**src/rtl/accel_pkg.sv**
```systemverilog
// Shared constants for the ADXL362 sequencer: opcodes, register map, config
// values, FSM encodings and the per-transaction byte ROM.
package accel_pkg;

  localparam logic [7:0] CMD_WR     = 8'h0A;
  localparam logic [7:0] CMD_RD     = 8'h0B;
  localparam logic [7:0] DEVID_AD   = 8'h00;
  localparam logic [7:0] FILTER_CTL = 8'h2C;
  localparam logic [7:0] POWER_CTL  = 8'h2D;
  localparam logic [7:0] XDATA_L    = 8'h0E;
  localparam logic [7:0] FILTER_VAL = 8'h13;  // +/-2 g, 100 Hz ODR
  localparam logic [7:0] POWER_VAL  = 8'h02;  // measurement mode
  localparam logic [7:0] DEVID_EXP  = 8'hAD;

  typedef enum logic [2:0] {
    ST_PWR_WAIT, ST_ID_RD, ST_CFG_FILT, ST_CFG_PWR, ST_IDLE, ST_SAMPLE, ST_ERROR
  } top_st_e;

  typedef enum logic [2:0] {
    E_IDLE, E_SETUP, E_WREADY, E_TX, E_WRX, E_GAP
  } eng_st_e;

  function automatic logic [7:0] txn_byte(top_st_e st, logic [2:0] idx);
    case (st)
      ST_ID_RD:    return (idx == 3'd0) ? CMD_RD : ((idx == 3'd1) ? DEVID_AD : 8'h00);
      ST_CFG_FILT: return (idx == 3'd0) ? CMD_WR : ((idx == 3'd1) ? FILTER_CTL : FILTER_VAL);
      ST_CFG_PWR:  return (idx == 3'd0) ? CMD_WR : ((idx == 3'd1) ? POWER_CTL : POWER_VAL);
      ST_SAMPLE:   return (idx == 3'd0) ? CMD_RD : ((idx == 3'd1) ? XDATA_L : 8'h00);
      default:     return 8'h00;
    endcase
  endfunction

  // Sample bursts are launched from IDLE, so IDLE already reports the burst length.
  function automatic logic [3:0] txn_len(top_st_e st);
    return (st == ST_IDLE || st == ST_SAMPLE) ? 4'd8 : 4'd3;
  endfunction

endpackage

```
**src/rtl/spi_txn_engine.sv**
```systemverilog
// One chip-select framed SPI transaction: cs setup, byte-by-byte handshake
// with a single outstanding byte, then a guaranteed cs-high gap.
module spi_txn_engine
  import accel_pkg::*;
#(
  parameter int CS_GAP = 16
) (
  input  logic       clock,
  input  logic       reset,
  input  logic       start,
  input  logic [3:0] nbytes,
  input  logic [7:0] src_byte,
  output logic [2:0] src_idx,
  input  logic       tx_ready,
  output logic       tx_dv,
  output logic [7:0] tx_byte,
  input  logic       rx_dv,
  input  logic [7:0] rx_byte,
  output logic       rx_vld,
  output logic [2:0] rx_idx,
  output logic [7:0] rx_data,
  output logic       cs_n,
  output logic       busy,
  output logic       idle,
  output logic       done
);

  localparam int GW = (CS_GAP > 1) ? $clog2(CS_GAP) : 1;
  localparam logic [GW-1:0] GAP_LD = GW'(CS_GAP - 1);

  eng_st_e       st_q, st_d;
  logic [GW-1:0] cnt_q, cnt_d;
  logic [2:0]    idx_q, idx_d;
  logic [2:0]    last_q, last_d;
  logic          cs_n_q, cs_n_d;
  logic          busy_q, busy_d;
  logic          done_q, done_d;
  logic [7:0]    tx_byte_q, tx_byte_d;

  always_ff @(posedge clock or posedge reset) begin
    if (reset) begin
      st_q      <= E_IDLE;
      cnt_q     <= '0;
      idx_q     <= '0;
      last_q    <= '0;
      cs_n_q    <= 1'b1;
      busy_q    <= 1'b0;
      done_q    <= 1'b0;
      tx_byte_q <= 8'h00;
    end else begin
      st_q      <= st_d;
      cnt_q     <= cnt_d;
      idx_q     <= idx_d;
      last_q    <= last_d;
      cs_n_q    <= cs_n_d;
      busy_q    <= busy_d;
      done_q    <= done_d;
      tx_byte_q <= tx_byte_d;
    end
  end

  always_comb begin
    st_d      = st_q;
    cnt_d     = cnt_q;
    idx_d     = idx_q;
    last_d    = last_q;
    cs_n_d    = cs_n_q;
    busy_d    = busy_q;
    done_d    = 1'b0;
    tx_byte_d = tx_byte_q;
    case (st_q)
      E_IDLE: if (start) begin
        st_d   = E_SETUP;
        cnt_d  = GAP_LD;
        idx_d  = 3'd0;
        last_d = 3'(nbytes - 4'd1);
        cs_n_d = 1'b0;
        busy_d = 1'b1;
      end
      E_SETUP: begin
        if (cnt_q == '0) st_d = E_WREADY;
        else             cnt_d = cnt_q - GW'(1);
      end
      E_WREADY: if (tx_ready) begin
        st_d      = E_TX;
        tx_byte_d = src_byte;
      end
      // tx_dv is gated by tx_ready, so a ready drop here just stalls the strobe.
      E_TX: if (tx_ready) st_d = E_WRX;
      E_WRX: if (rx_dv) begin
        if (idx_q == last_q) begin
          st_d   = E_GAP;
          cs_n_d = 1'b1;
          cnt_d  = GAP_LD;
        end else begin
          st_d  = E_WREADY;
          idx_d = idx_q + 3'd1;
        end
      end
      E_GAP: begin
        if (cnt_q == '0) begin
          st_d   = E_IDLE;
          busy_d = 1'b0;
          done_d = 1'b1;
        end else begin
          cnt_d = cnt_q - GW'(1);
        end
      end
      default: st_d = E_IDLE;
    endcase
  end

  assign tx_dv   = (st_q == E_TX) && tx_ready;
  assign tx_byte = tx_byte_q;
  assign rx_vld  = (st_q == E_WRX) && rx_dv;
  assign rx_idx  = idx_q;
  assign rx_data = rx_byte;
  assign src_idx = idx_q;
  assign cs_n    = cs_n_q;
  assign busy    = busy_q;
  assign idle    = (st_q == E_IDLE);
  assign done    = done_q;

endmodule

```
**src/rtl/accel_spi_sequencer.sv**
```systemverilog
// ADXL362 autonomous sequencer: power-up wait, ID check, configuration, then
// periodic X/Y/Z burst reads presented as stable registers.
module accel_spi_sequencer
  import accel_pkg::*;
#(
  parameter int SAMPLE_PERIOD  = 100000,
  parameter int POWERUP_CYCLES = 500000,
  parameter int CS_GAP         = 16
) (
  input  logic        clock,
  input  logic        reset,
  input  logic        en,
  output logic [7:0]  tx_byte,
  output logic        tx_dv,
  input  logic        tx_ready,
  input  logic        rx_dv,
  input  logic [7:0]  rx_byte,
  output logic        cs_n,
  output logic [15:0] x_data,
  output logic [15:0] y_data,
  output logic [15:0] z_data,
  output logic        sample_valid,
  output logic        cfg_done,
  output logic        id_err,
  output logic        busy
);

  localparam int TW = (SAMPLE_PERIOD > 1) ? $clog2(SAMPLE_PERIOD) : 1;
  localparam int PW = (POWERUP_CYCLES > 1) ? $clog2(POWERUP_CYCLES) : 1;
  localparam logic [TW-1:0] PER_LD = TW'(SAMPLE_PERIOD - 1);
  localparam logic [PW-1:0] PWR_LAST = PW'(POWERUP_CYCLES - 1);

  top_st_e       st_q, st_d;
  logic [PW-1:0] pwr_q, pwr_d;
  logic [TW-1:0] per_q, per_d;
  logic          act_q, act_d;
  logic          id_ok_q, id_ok_d;
  logic          cfg_done_q, cfg_done_d;
  logic          id_err_q, id_err_d;
  logic [15:0]   x_q, x_d, y_q, y_d, z_q, z_d;
  logic          sv_q, sv_d;
  logic [39:0]   rxb_q, rxb_d;

  logic       eng_start, eng_idle, eng_done, eng_rx_vld;
  logic [2:0] eng_src_idx, eng_rx_idx;
  logic [7:0] eng_rx_data;

  spi_txn_engine #(.CS_GAP(CS_GAP)) u_eng (
    .clock    (clock),
    .reset    (reset),
    .start    (eng_start),
    .nbytes   (txn_len(st_q)),
    .src_byte (txn_byte(st_q, eng_src_idx)),
    .src_idx  (eng_src_idx),
    .tx_ready (tx_ready),
    .tx_dv    (tx_dv),
    .tx_byte  (tx_byte),
    .rx_dv    (rx_dv),
    .rx_byte  (rx_byte),
    .rx_vld   (eng_rx_vld),
    .rx_idx   (eng_rx_idx),
    .rx_data  (eng_rx_data),
    .cs_n     (cs_n),
    .busy     (busy),
    .idle     (eng_idle),
    .done     (eng_done)
  );

  always_ff @(posedge clock or posedge reset) begin
    if (reset) begin
      st_q       <= ST_PWR_WAIT;
      pwr_q      <= '0;
      per_q      <= '0;
      act_q      <= 1'b0;
      id_ok_q    <= 1'b0;
      cfg_done_q <= 1'b0;
      id_err_q   <= 1'b0;
      x_q        <= 16'h0000;
      y_q        <= 16'h0000;
      z_q        <= 16'h0000;
      sv_q       <= 1'b0;
      rxb_q      <= '0;
    end else begin
      st_q       <= st_d;
      pwr_q      <= pwr_d;
      per_q      <= per_d;
      act_q      <= act_d;
      id_ok_q    <= id_ok_d;
      cfg_done_q <= cfg_done_d;
      id_err_q   <= id_err_d;
      x_q        <= x_d;
      y_q        <= y_d;
      z_q        <= z_d;
      sv_q       <= sv_d;
      rxb_q      <= rxb_d;
    end
  end

  always_comb begin
    st_d       = st_q;
    pwr_d      = pwr_q;
    per_d      = (per_q != '0) ? per_q - TW'(1) : per_q;
    act_d      = act_q;
    id_ok_d    = id_ok_q;
    cfg_done_d = cfg_done_q;
    id_err_d   = id_err_q;
    x_d        = x_q;
    y_d        = y_q;
    z_d        = z_q;
    sv_d       = 1'b0;
    rxb_d      = rxb_q;
    eng_start  = 1'b0;

    case (st_q)
      ST_PWR_WAIT: begin
        if (pwr_q == PWR_LAST) st_d = ST_ID_RD;
        else                   pwr_d = pwr_q + PW'(1);
      end
      ST_ID_RD, ST_CFG_FILT, ST_CFG_PWR: begin
        if (!act_q && eng_idle) begin
          eng_start = 1'b1;
          act_d     = 1'b1;
        end
        if (eng_done) begin
          act_d = 1'b0;
          case (st_q)
            ST_ID_RD: begin
              st_d     = id_ok_q ? ST_CFG_FILT : ST_ERROR;
              id_err_d = !id_ok_q;
            end
            ST_CFG_FILT: st_d = ST_CFG_PWR;
            default: begin
              st_d       = ST_IDLE;
              cfg_done_d = 1'b1;
            end
          endcase
        end
      end
      // Launch straight from IDLE so burst starts are exactly SAMPLE_PERIOD apart.
      ST_IDLE: if (per_q == '0 && en && eng_idle) begin
        eng_start = 1'b1;
        act_d     = 1'b1;
        per_d     = PER_LD;
        st_d      = ST_SAMPLE;
      end
      ST_SAMPLE: if (eng_done) begin
        act_d = 1'b0;
        st_d  = ST_IDLE;
      end
      default: st_d = st_q;
    endcase

    if (eng_rx_vld) begin
      if (st_q == ST_ID_RD && eng_rx_idx == 3'd2)
        id_ok_d = (eng_rx_data == DEVID_EXP);
      // After byte 6 the shift window holds bytes 2..6 oldest-first; byte 7 is ZH.
      if (st_q == ST_SAMPLE) begin
        if (eng_rx_idx == 3'd7) begin
          x_d  = {rxb_q[31:24], rxb_q[39:32]};
          y_d  = {rxb_q[15:8],  rxb_q[23:16]};
          z_d  = {eng_rx_data,  rxb_q[7:0]};
          sv_d = 1'b1;
        end else begin
          rxb_d = {rxb_q[31:0], eng_rx_data};
        end
      end
    end
  end

  assign x_data       = x_q;
  assign y_data       = y_q;
  assign z_data       = z_q;
  assign sample_valid = sv_q;
  assign cfg_done     = cfg_done_q;
  assign id_err       = id_err_q;

endmodule

```
**config.mk**
```make
export PLATFORM = ihp-sg13g2
export DESIGN_NAME = accel_spi_sequencer
export DESIGN_NICKNAME = d
export VERILOG_FILES = /design/src/rtl/accel_pkg.sv /design/src/rtl/spi_txn_engine.sv /design/src/rtl/accel_spi_sequencer.sv
export SDC_FILE = /design/constraint.sdc
export NUM_CORES = 1
export LEC_CHECK = 0
export BUFFER_PORTS_ARGS = -buffer_cell sg13g2_buf_4
export CORE_MARGIN = 22
export CORE_UTILIZATION = 58
export DETAILED_ROUTE_END_ITERATION = 6
export PLACE_DENSITY = 0.82
export SETUP_SLACK_MARGIN = 0.5
export SYNTH_ARGS = -nofsm -noshare
export SYNTH_HDL_FRONTEND = slang
export SYNTH_SLANG_ARGS = --single-unit
```
**constraint.sdc**
```tcl
create_clock -name clock -period 4.7 [get_ports clock]
set_clock_uncertainty 0.15 [all_clocks]
set_input_delay 0.47 -clock clock [delete_from_list [all_inputs] [get_ports clock]]
set_output_delay 0.47 -clock clock [all_outputs]
set_load 0.05 [all_outputs]
```
==> metrics, run 1 <==
Yosys top cell by area dfrbpq_1; Fmax 0.438 GHz; critical path class register to register; Starting Density 59.7%; Crit path top cell by count buf_1; Seq/Total Area, Yosys 62.6%; DR vias 4524; max-fanout violation count 1; commonest non-fill, non-tap cell in the layout dfrbpq_1; final period utilization 48.5%; violated checks max-fanout violations; mux cell area share after synthesis 13.6%; initial drt markers 287; IO Count 75; CP Launch Type register; RSZ-0062 raised after global routing no; # DRC 0; final setup vio count 0; Final Hold Fails 0; Max Cap Viol 0; pin count of the biggest net entering global routing 17; Leak Pwr 0.475 µW; Hold Crit Class register to register; status finished with violations; vias per cell 6.59; GPL Wtd Cong 0.499; Core Area 20100 µm²; Metal4 WL 591 µm; Die W 188 µm; Max IR drop VDD 0.00400 V; Sink Count 153; hold_buf cts 0; slowest cell on the critical path nand4_1; Synth cell types 31; first-pass GRT wire length 33.2 mm; full die area 35200 µm²; Tap Cells 0; Final Max Slew Viols 0; area delta synth->final 22.3%; flops & latches, synth 153; DRT Pass-1 Iters 5; wire per inst 30.3 µm; Pwr per Cell Area 238 nW/µm²; main combinational cell family by area after synthesis multiplexers; Metal2 Routed Length 11.9 mm; max incr delay on CP 0.46 ns; synthesized instance count 542; grt total ovfl 0; CTS tree built; Ys Warns 1; FP Rows 37; GRT Total Usage 8.05%; critical path fanouts, max 8; Clock Tree Buf Depth 3; Worst-Margin Slew 0.523 ns; setup TNS 0 ns; compound-gate portion of the synthesized area 4.15%; Worst slew margin 79.1%; Root Driver buf_8; crit-path cells nor2_1, and2_1, and2_1, nand4_1, buf_1, buf_1, buf_1, buf_1, mux2_1; antenna violations before repair 0; # diodes 0; share of cells above drive strength 1 18.3%; Crit. End Element register; worst-skew pair later-pin latency 0.36 ns; Port Buffers 72; clk slew on worst S/H paths 0.03 ns; Data required, critical path 4.79 ns; synth top area cells dfrbpq_1, mux2_1, xnor2_1; Post-CTS Resized 0; Critical Path AT 2.38 ns; Final Core Density 73.0%; Syn Area/Cell 22.1 µm²; Chip Height 188 µm; min Tclk post-route 2.28 ns; CTS buffer count 49; Synth top area share 62.6%; Detail Route Antenna Nets 0; Final nets 695; post-synthesis xor/xnor area fraction 3.15%; register area 7500 µm²; H-tree levels 5; DR WL Metal3 8.35 mm; post-synthesis simple-gate area fraction 13.2%; dpl hpwl 14.6 mm; Filler cells 761; final wirelength 20.8 mm; Post-CTS Setup Inserts 0; commonest non-fill, non-tap cells in the layout dfrbpq_1, mux2_1, buf_4, buf_1, buf_8; Synth Cell Area 12000 µm²; Main synth FF type dfrbpq_1; vias in the first global route 4730; area of the multi-input gates 4090 µm²
-- power by group --
part	switching (µW)	internal, µW	total [µW]
Combinational	133	78.9	212
Clock	445	1010	1460
Sequential	20.1	1800	1820
Total	598	2890	3490
-- area by class of cell --
cell class                      count  share of cell area (%)
Clock inverter                      7                   0.260
Sequential cell                   153                    51.1
Tie cell                            2                  0.0990
Inverter                           18                   0.669
Multi-Input combinational cell    335                    27.9
Timing Repair Buffer              123                    9.66
Clock buffer                       49                    10.3
-- synth_stat cells, types with 4 or more instances --
master    count
dfrbpq_1    153
mux2_1       90
buf_1        28
nor2_1       27
o21ai_1      26
nand2_1      24
nand2b_1     20
nand3_1      19
xnor2_1      19
inv_1        18
nor3_1       16
a21oi_1      14
nor2b_1      12
nor4_1       10
nand4_1       9
xor2_1        7
a21o_1        6
and2_1        6
nand3b_1      5
a22oi_1       4
and4_1        4
buf_4         4
nor3_2        4
-- worst max-delay path, delay by kind of cell, from the launching register on --
kind	cells	cell delay, ns
multiplexers	1	0.17
AND/OR/NAND/NOR	4	0.88
buffers and inverters	4	0.77
flip-flops	1	0.21
-- sequential cells by signal, indices dropped and copies added, names as in the netlist, 2 cells and up --
| name | cells |
|---|---|
| per_q | 17 |
| u_eng.tx_byte | 6 |
| y_data | 16 |
| x_data | 16 |
| u_eng.rx_idx | 3 |
| z_data | 16 |
| pwr_q | 19 |
| rxb_q | 40 |
| u_eng.last_q | 2 |
| st_q | 3 |
| u_eng.st_q | 3 |
| u_eng.cnt_q | 4 |
-- cell families (layout without fill, tap and decap cells) --
group	after synthesis	count (layout)
AND/OR/NAND/NOR	168	168
flip-flops	153	153
multiplexers	90	90
buffers and inverters	53	197
AO/OA/AOI/OAI	51	51
XOR/XNOR	26	26
other	1	2
-- per-stage QoR --
step	area (µm²)	worst slack [ns]	std cells	power [µW]	hold slack (ns)
6_report	14700	2.42	687	3490	0.127
5_1_grt	14700	2.31	687	3580	0.134
4_1_cts	14700	2.44	687	3500	0.131
3_5_place_dp	13100	2.45	631	2040	0.120
3_3_place_gp	13100	2.56	631	2030	0.119
2_1_floorplan	12000	1.27	543	2000	0.106
-- final timing paths --
path                                     from   endpoint  slack (ns)  depth (start not counted)
worst min-delay path                pwr_q[18]  pwr_q[18]        0.13                          1
max in group asynchronous               reset    st_q[0]        3.07                          6
worst max-delay path            u_eng.st_q[0]  y_data[1]        2.42                          9
worst min register to register      pwr_q[18]  pwr_q[18]        0.13                          1
worst max register to register  u_eng.st_q[0]  y_data[1]        2.42                          9
min in group asynchronous               reset  x_data[6]        0.29                          2
-- routing by layer --
| layer | track usage [%] | up-vias | part of all wire [%] |
|---|---|---|---|
| Metal5 | 0 | - | 0 |
| Metal2 | 22.1 | 2124 | 57 |
| Metal1 | - | 2299 | - |
| Metal4 | 0.101 | 0 | 2.8 |
| Metal3 | 11.3 | 101 | 40 |
No activity file was read; power rests on OpenSTA's default activity.
==> run 2, diff against run 1 <==
--- a/config.mk
+++ b/config.mk
@@ -5,6 +5,7 @@
 export SDC_FILE = /design/constraint.sdc
 export NUM_CORES = 1
 export LEC_CHECK = 0
+export ABC_AREA = 1
 export BUFFER_PORTS_ARGS = -buffer_cell sg13g2_buf_4
 export CORE_MARGIN = 22
 export CORE_UTILIZATION = 58
==> constraint.sdc (replaced) <==
create_clock -name clock -period 2.2 [get_ports clock]
set_clock_uncertainty 0.15 [all_clocks]
set_input_delay 0.22 -clock clock [delete_from_list [all_inputs] [get_ports clock]]
set_output_delay 0.22 -clock clock [all_outputs]
set_load 0.05 [all_outputs]
==> metrics, run 2 <==
status finished with violations; violated checks max-fanout violations; Largest Register rxb_q; Yosys top cell by area dfrbpq_1; IO Count 75; Max Cap Viol 0; CP Launch Type register; Metal2 Track Usage GR 25.2%; Syn Area/Cell 17.2 µm²; GPL Wtd Cong 0.534; DR WL Metal3 9.95 mm; Synth top area share 62.5%; Fmax 0.477 GHz; commonest non-fill, non-tap cell in the layout dfrbpq_1; final period utilization 95.4%; DR vias 5788; Metal2 Routed Length 13.7 mm; DRT Pass-1 Iters 5; synthesized instance count 696; Critical Path AT 2.19 ns; Worst-Margin Slew 0.336 ns; commonest non-fill, non-tap cells in the layout dfrbpq_1, nand2_1, o21ai_1, inv_1, buf_1; Pwr Total 6930 µW; most numerous cell in the Yosys netlist dfrbpq_1; critical path fanouts, max 8; pin count of the biggest net entering global routing 17; first-pass GRT wire length 38.3 mm; delay-heaviest family, CP simple AND/OR/NAND/NOR gates; Hold Crit Class register to register; Pwr per Cell Area 439 nW/µm²; full die area 35300 µm²; Crit path top cell by count nand3_1; FP Rows 37; clk slew on worst S/H paths 0.03 ns; worst-skew pair later-pin latency 0.37 ns; Metal4 Use GR 0.100%; Port Buffers 72; vias per cell 6.25; Starting Density 59.8%; Max IR drop VDD 0.00590 V; final wirelength 25.0 mm; Final Hold Fails 0; GRT Total Usage 9.18%; Worst slew margin 86.6%; Final Max Slew Viols 0; Tap Cells 0; min Tclk post-route 2.10 ns; max-fanout violation count 1; Core Area 20100 µm²; initial drt markers 438; CTS buffer count 49; wire per inst 27.0 µm; critical path class register to register; max reg flops 40; Ys Warns 1; Chip Height 188 µm; Leak Pwr 0.422 µW; Metal4 WL 1.38 mm; grt total ovfl 0; share of cells above drive strength 1 22.0%; flops & latches, synth 153; CTS tree built; Synth Cell Area 12000 µm²; Root Driver buf_8; Die W 188 µm; Synth top cells by count dfrbpq_1, nand2_1, o21ai_1; Seq/Total Area, Yosys 62.5%; antenna violations before repair 0; area delta synth->final 31.4%; crit-path cells nor2_2, nand4_1, nor3_2, nand4_1, nor3_2, nand3_1, nor3_2, buf_1, nand3_1, nand3_1, buf_2, nand3_1, nand2_1, nand2_1; Min Hold Slack 0.139 ns; Sink Count 153; WP buf/inv 2; final setup vio count 0; synth top area cells dfrbpq_1, nand2_1, o21ai_1; slowest cell on the critical path nand4_1; Final nets 933; Main synth FF type dfrbpq_1; # DRC 0; Crit. End Element register; biggest regs rxb_q: 40 flops, pwr_q: 19 flops, per_q: 17 flops; Most Crowded Layer GR Metal2; # diodes 0; GR Layer Usage Metal3 12.9%; vias in the first global route 5656; Detail Route Antenna Nets 0; Synth cell types 27; max incr delay on CP 0.19 ns; H-tree levels 5; RSZ-0062 raised after global routing yes; Data required, critical path 2.29 ns; Clock Tree Buf Depth 3; dpl hpwl 15.4 mm
-- run 2: cell count changes after synthesis, moves of 8 or more --
cell      change
a21oi_1      +12
inv_1        +80
mux2_1       -82
nand2_1     +114
nand2b_1     -16
nor4_1        -8
o21ai_1      +78
-- run 2: cell families (layout without fill, tap and decap cells) --
| family | Yosys count | after routing | share of synthesized area, % |
|---|---|---|---|
| DFF | 153 | 153 | 62.5 |
| other | 1 | 2 | 0.0605 |
| muxes | 8 | 8 | 1.21 |
| AOI/OAI and AO/OA | 138 | 138 | 10.6 |
| and+or+nand+nor | 238 | 238 | 15.9 |
| xor gates and xnor gates | 25 | 25 | 3.02 |
| buffers and inverters | 133 | 362 | 6.71 |
-- run 2: layout make-up --
| class | instances | area, µm² |
|---|---|---|
| Sequential cell | 153 | 7510 |
| Fill cell | 682 | 4300 |
| Multi-Input combinational cell | 409 | 3810 |
| Timing Repair Buffer | 207 | 2330 |
| Clock buffer | 50 | 1510 |
| Inverter | 98 | 557 |
| Clock inverter | 7 | 38.1 |
| Tie cell | 2 | 14.5 |
-- run 2: path summary, 6_finish.rpt --
check	start	to	slack, ns	cells past startpoint
max	per_q[0]	u_eng.st_q[0]	0.10	14
min	pwr_q[1]	pwr_q[1]	0.14	1
max reg2reg	per_q[0]	u_eng.st_q[0]	0.10	14
min reg2reg	pwr_q[1]	pwr_q[1]	0.14	1
max in group asynchronous	reset	rxb_q[17]	0.82	6
min in group asynchronous	reset	pwr_q[16]	0.30	3
-- run 2: what timing repair did --
item,4_1_cts,5_1_grt
pin swaps,13,15
endpoints found under the setup margin,129,127
hold buffers,11,0
setup buffers,44,15
hold endpoints to repair,22,0
resized for setup,32,27
-- run 2: worst reg2reg max path, delay by kind of cell, from the launching register on --
kind | cells | stage delay, ns
flip-flops | 1 | 0.18
buffers and inverters | 2 | 0.24
AND/OR/NAND/NOR | 12 | 1.41
-- run 2: layer usage --
layer	part of all wire (%)	vias up
Metal5	0	-
Metal4	5.5	0
Metal3	40	242
Metal2	55	2738
Metal1	-	2808
-- run 2: per-stage QoR --
stage          TNS, ns  util (%)  instance area, µm²  setup WS, ns  cells
5_1_grt         -0.132      78.6               15800       -0.0393    926
6_report             0      78.6               15800         0.102    926
3_5_place_dp         0      66.5               13300        0.0137    799
3_3_place_gp         0      66.5               13300         0.153    799
2_1_floorplan        0         -               12100         0.123    697
4_1_cts              0      77.5               15600         0.299    911
-- run 2: report_power, final --
| group | internal, µW | total [µW] | switching (µW) |
|---|---|---|---|
| registers | 3720 | 3720 | 0 |
| clock network | 2170 | 3130 | 958 |
| logic | 29.6 | 82.9 | 53.1 |
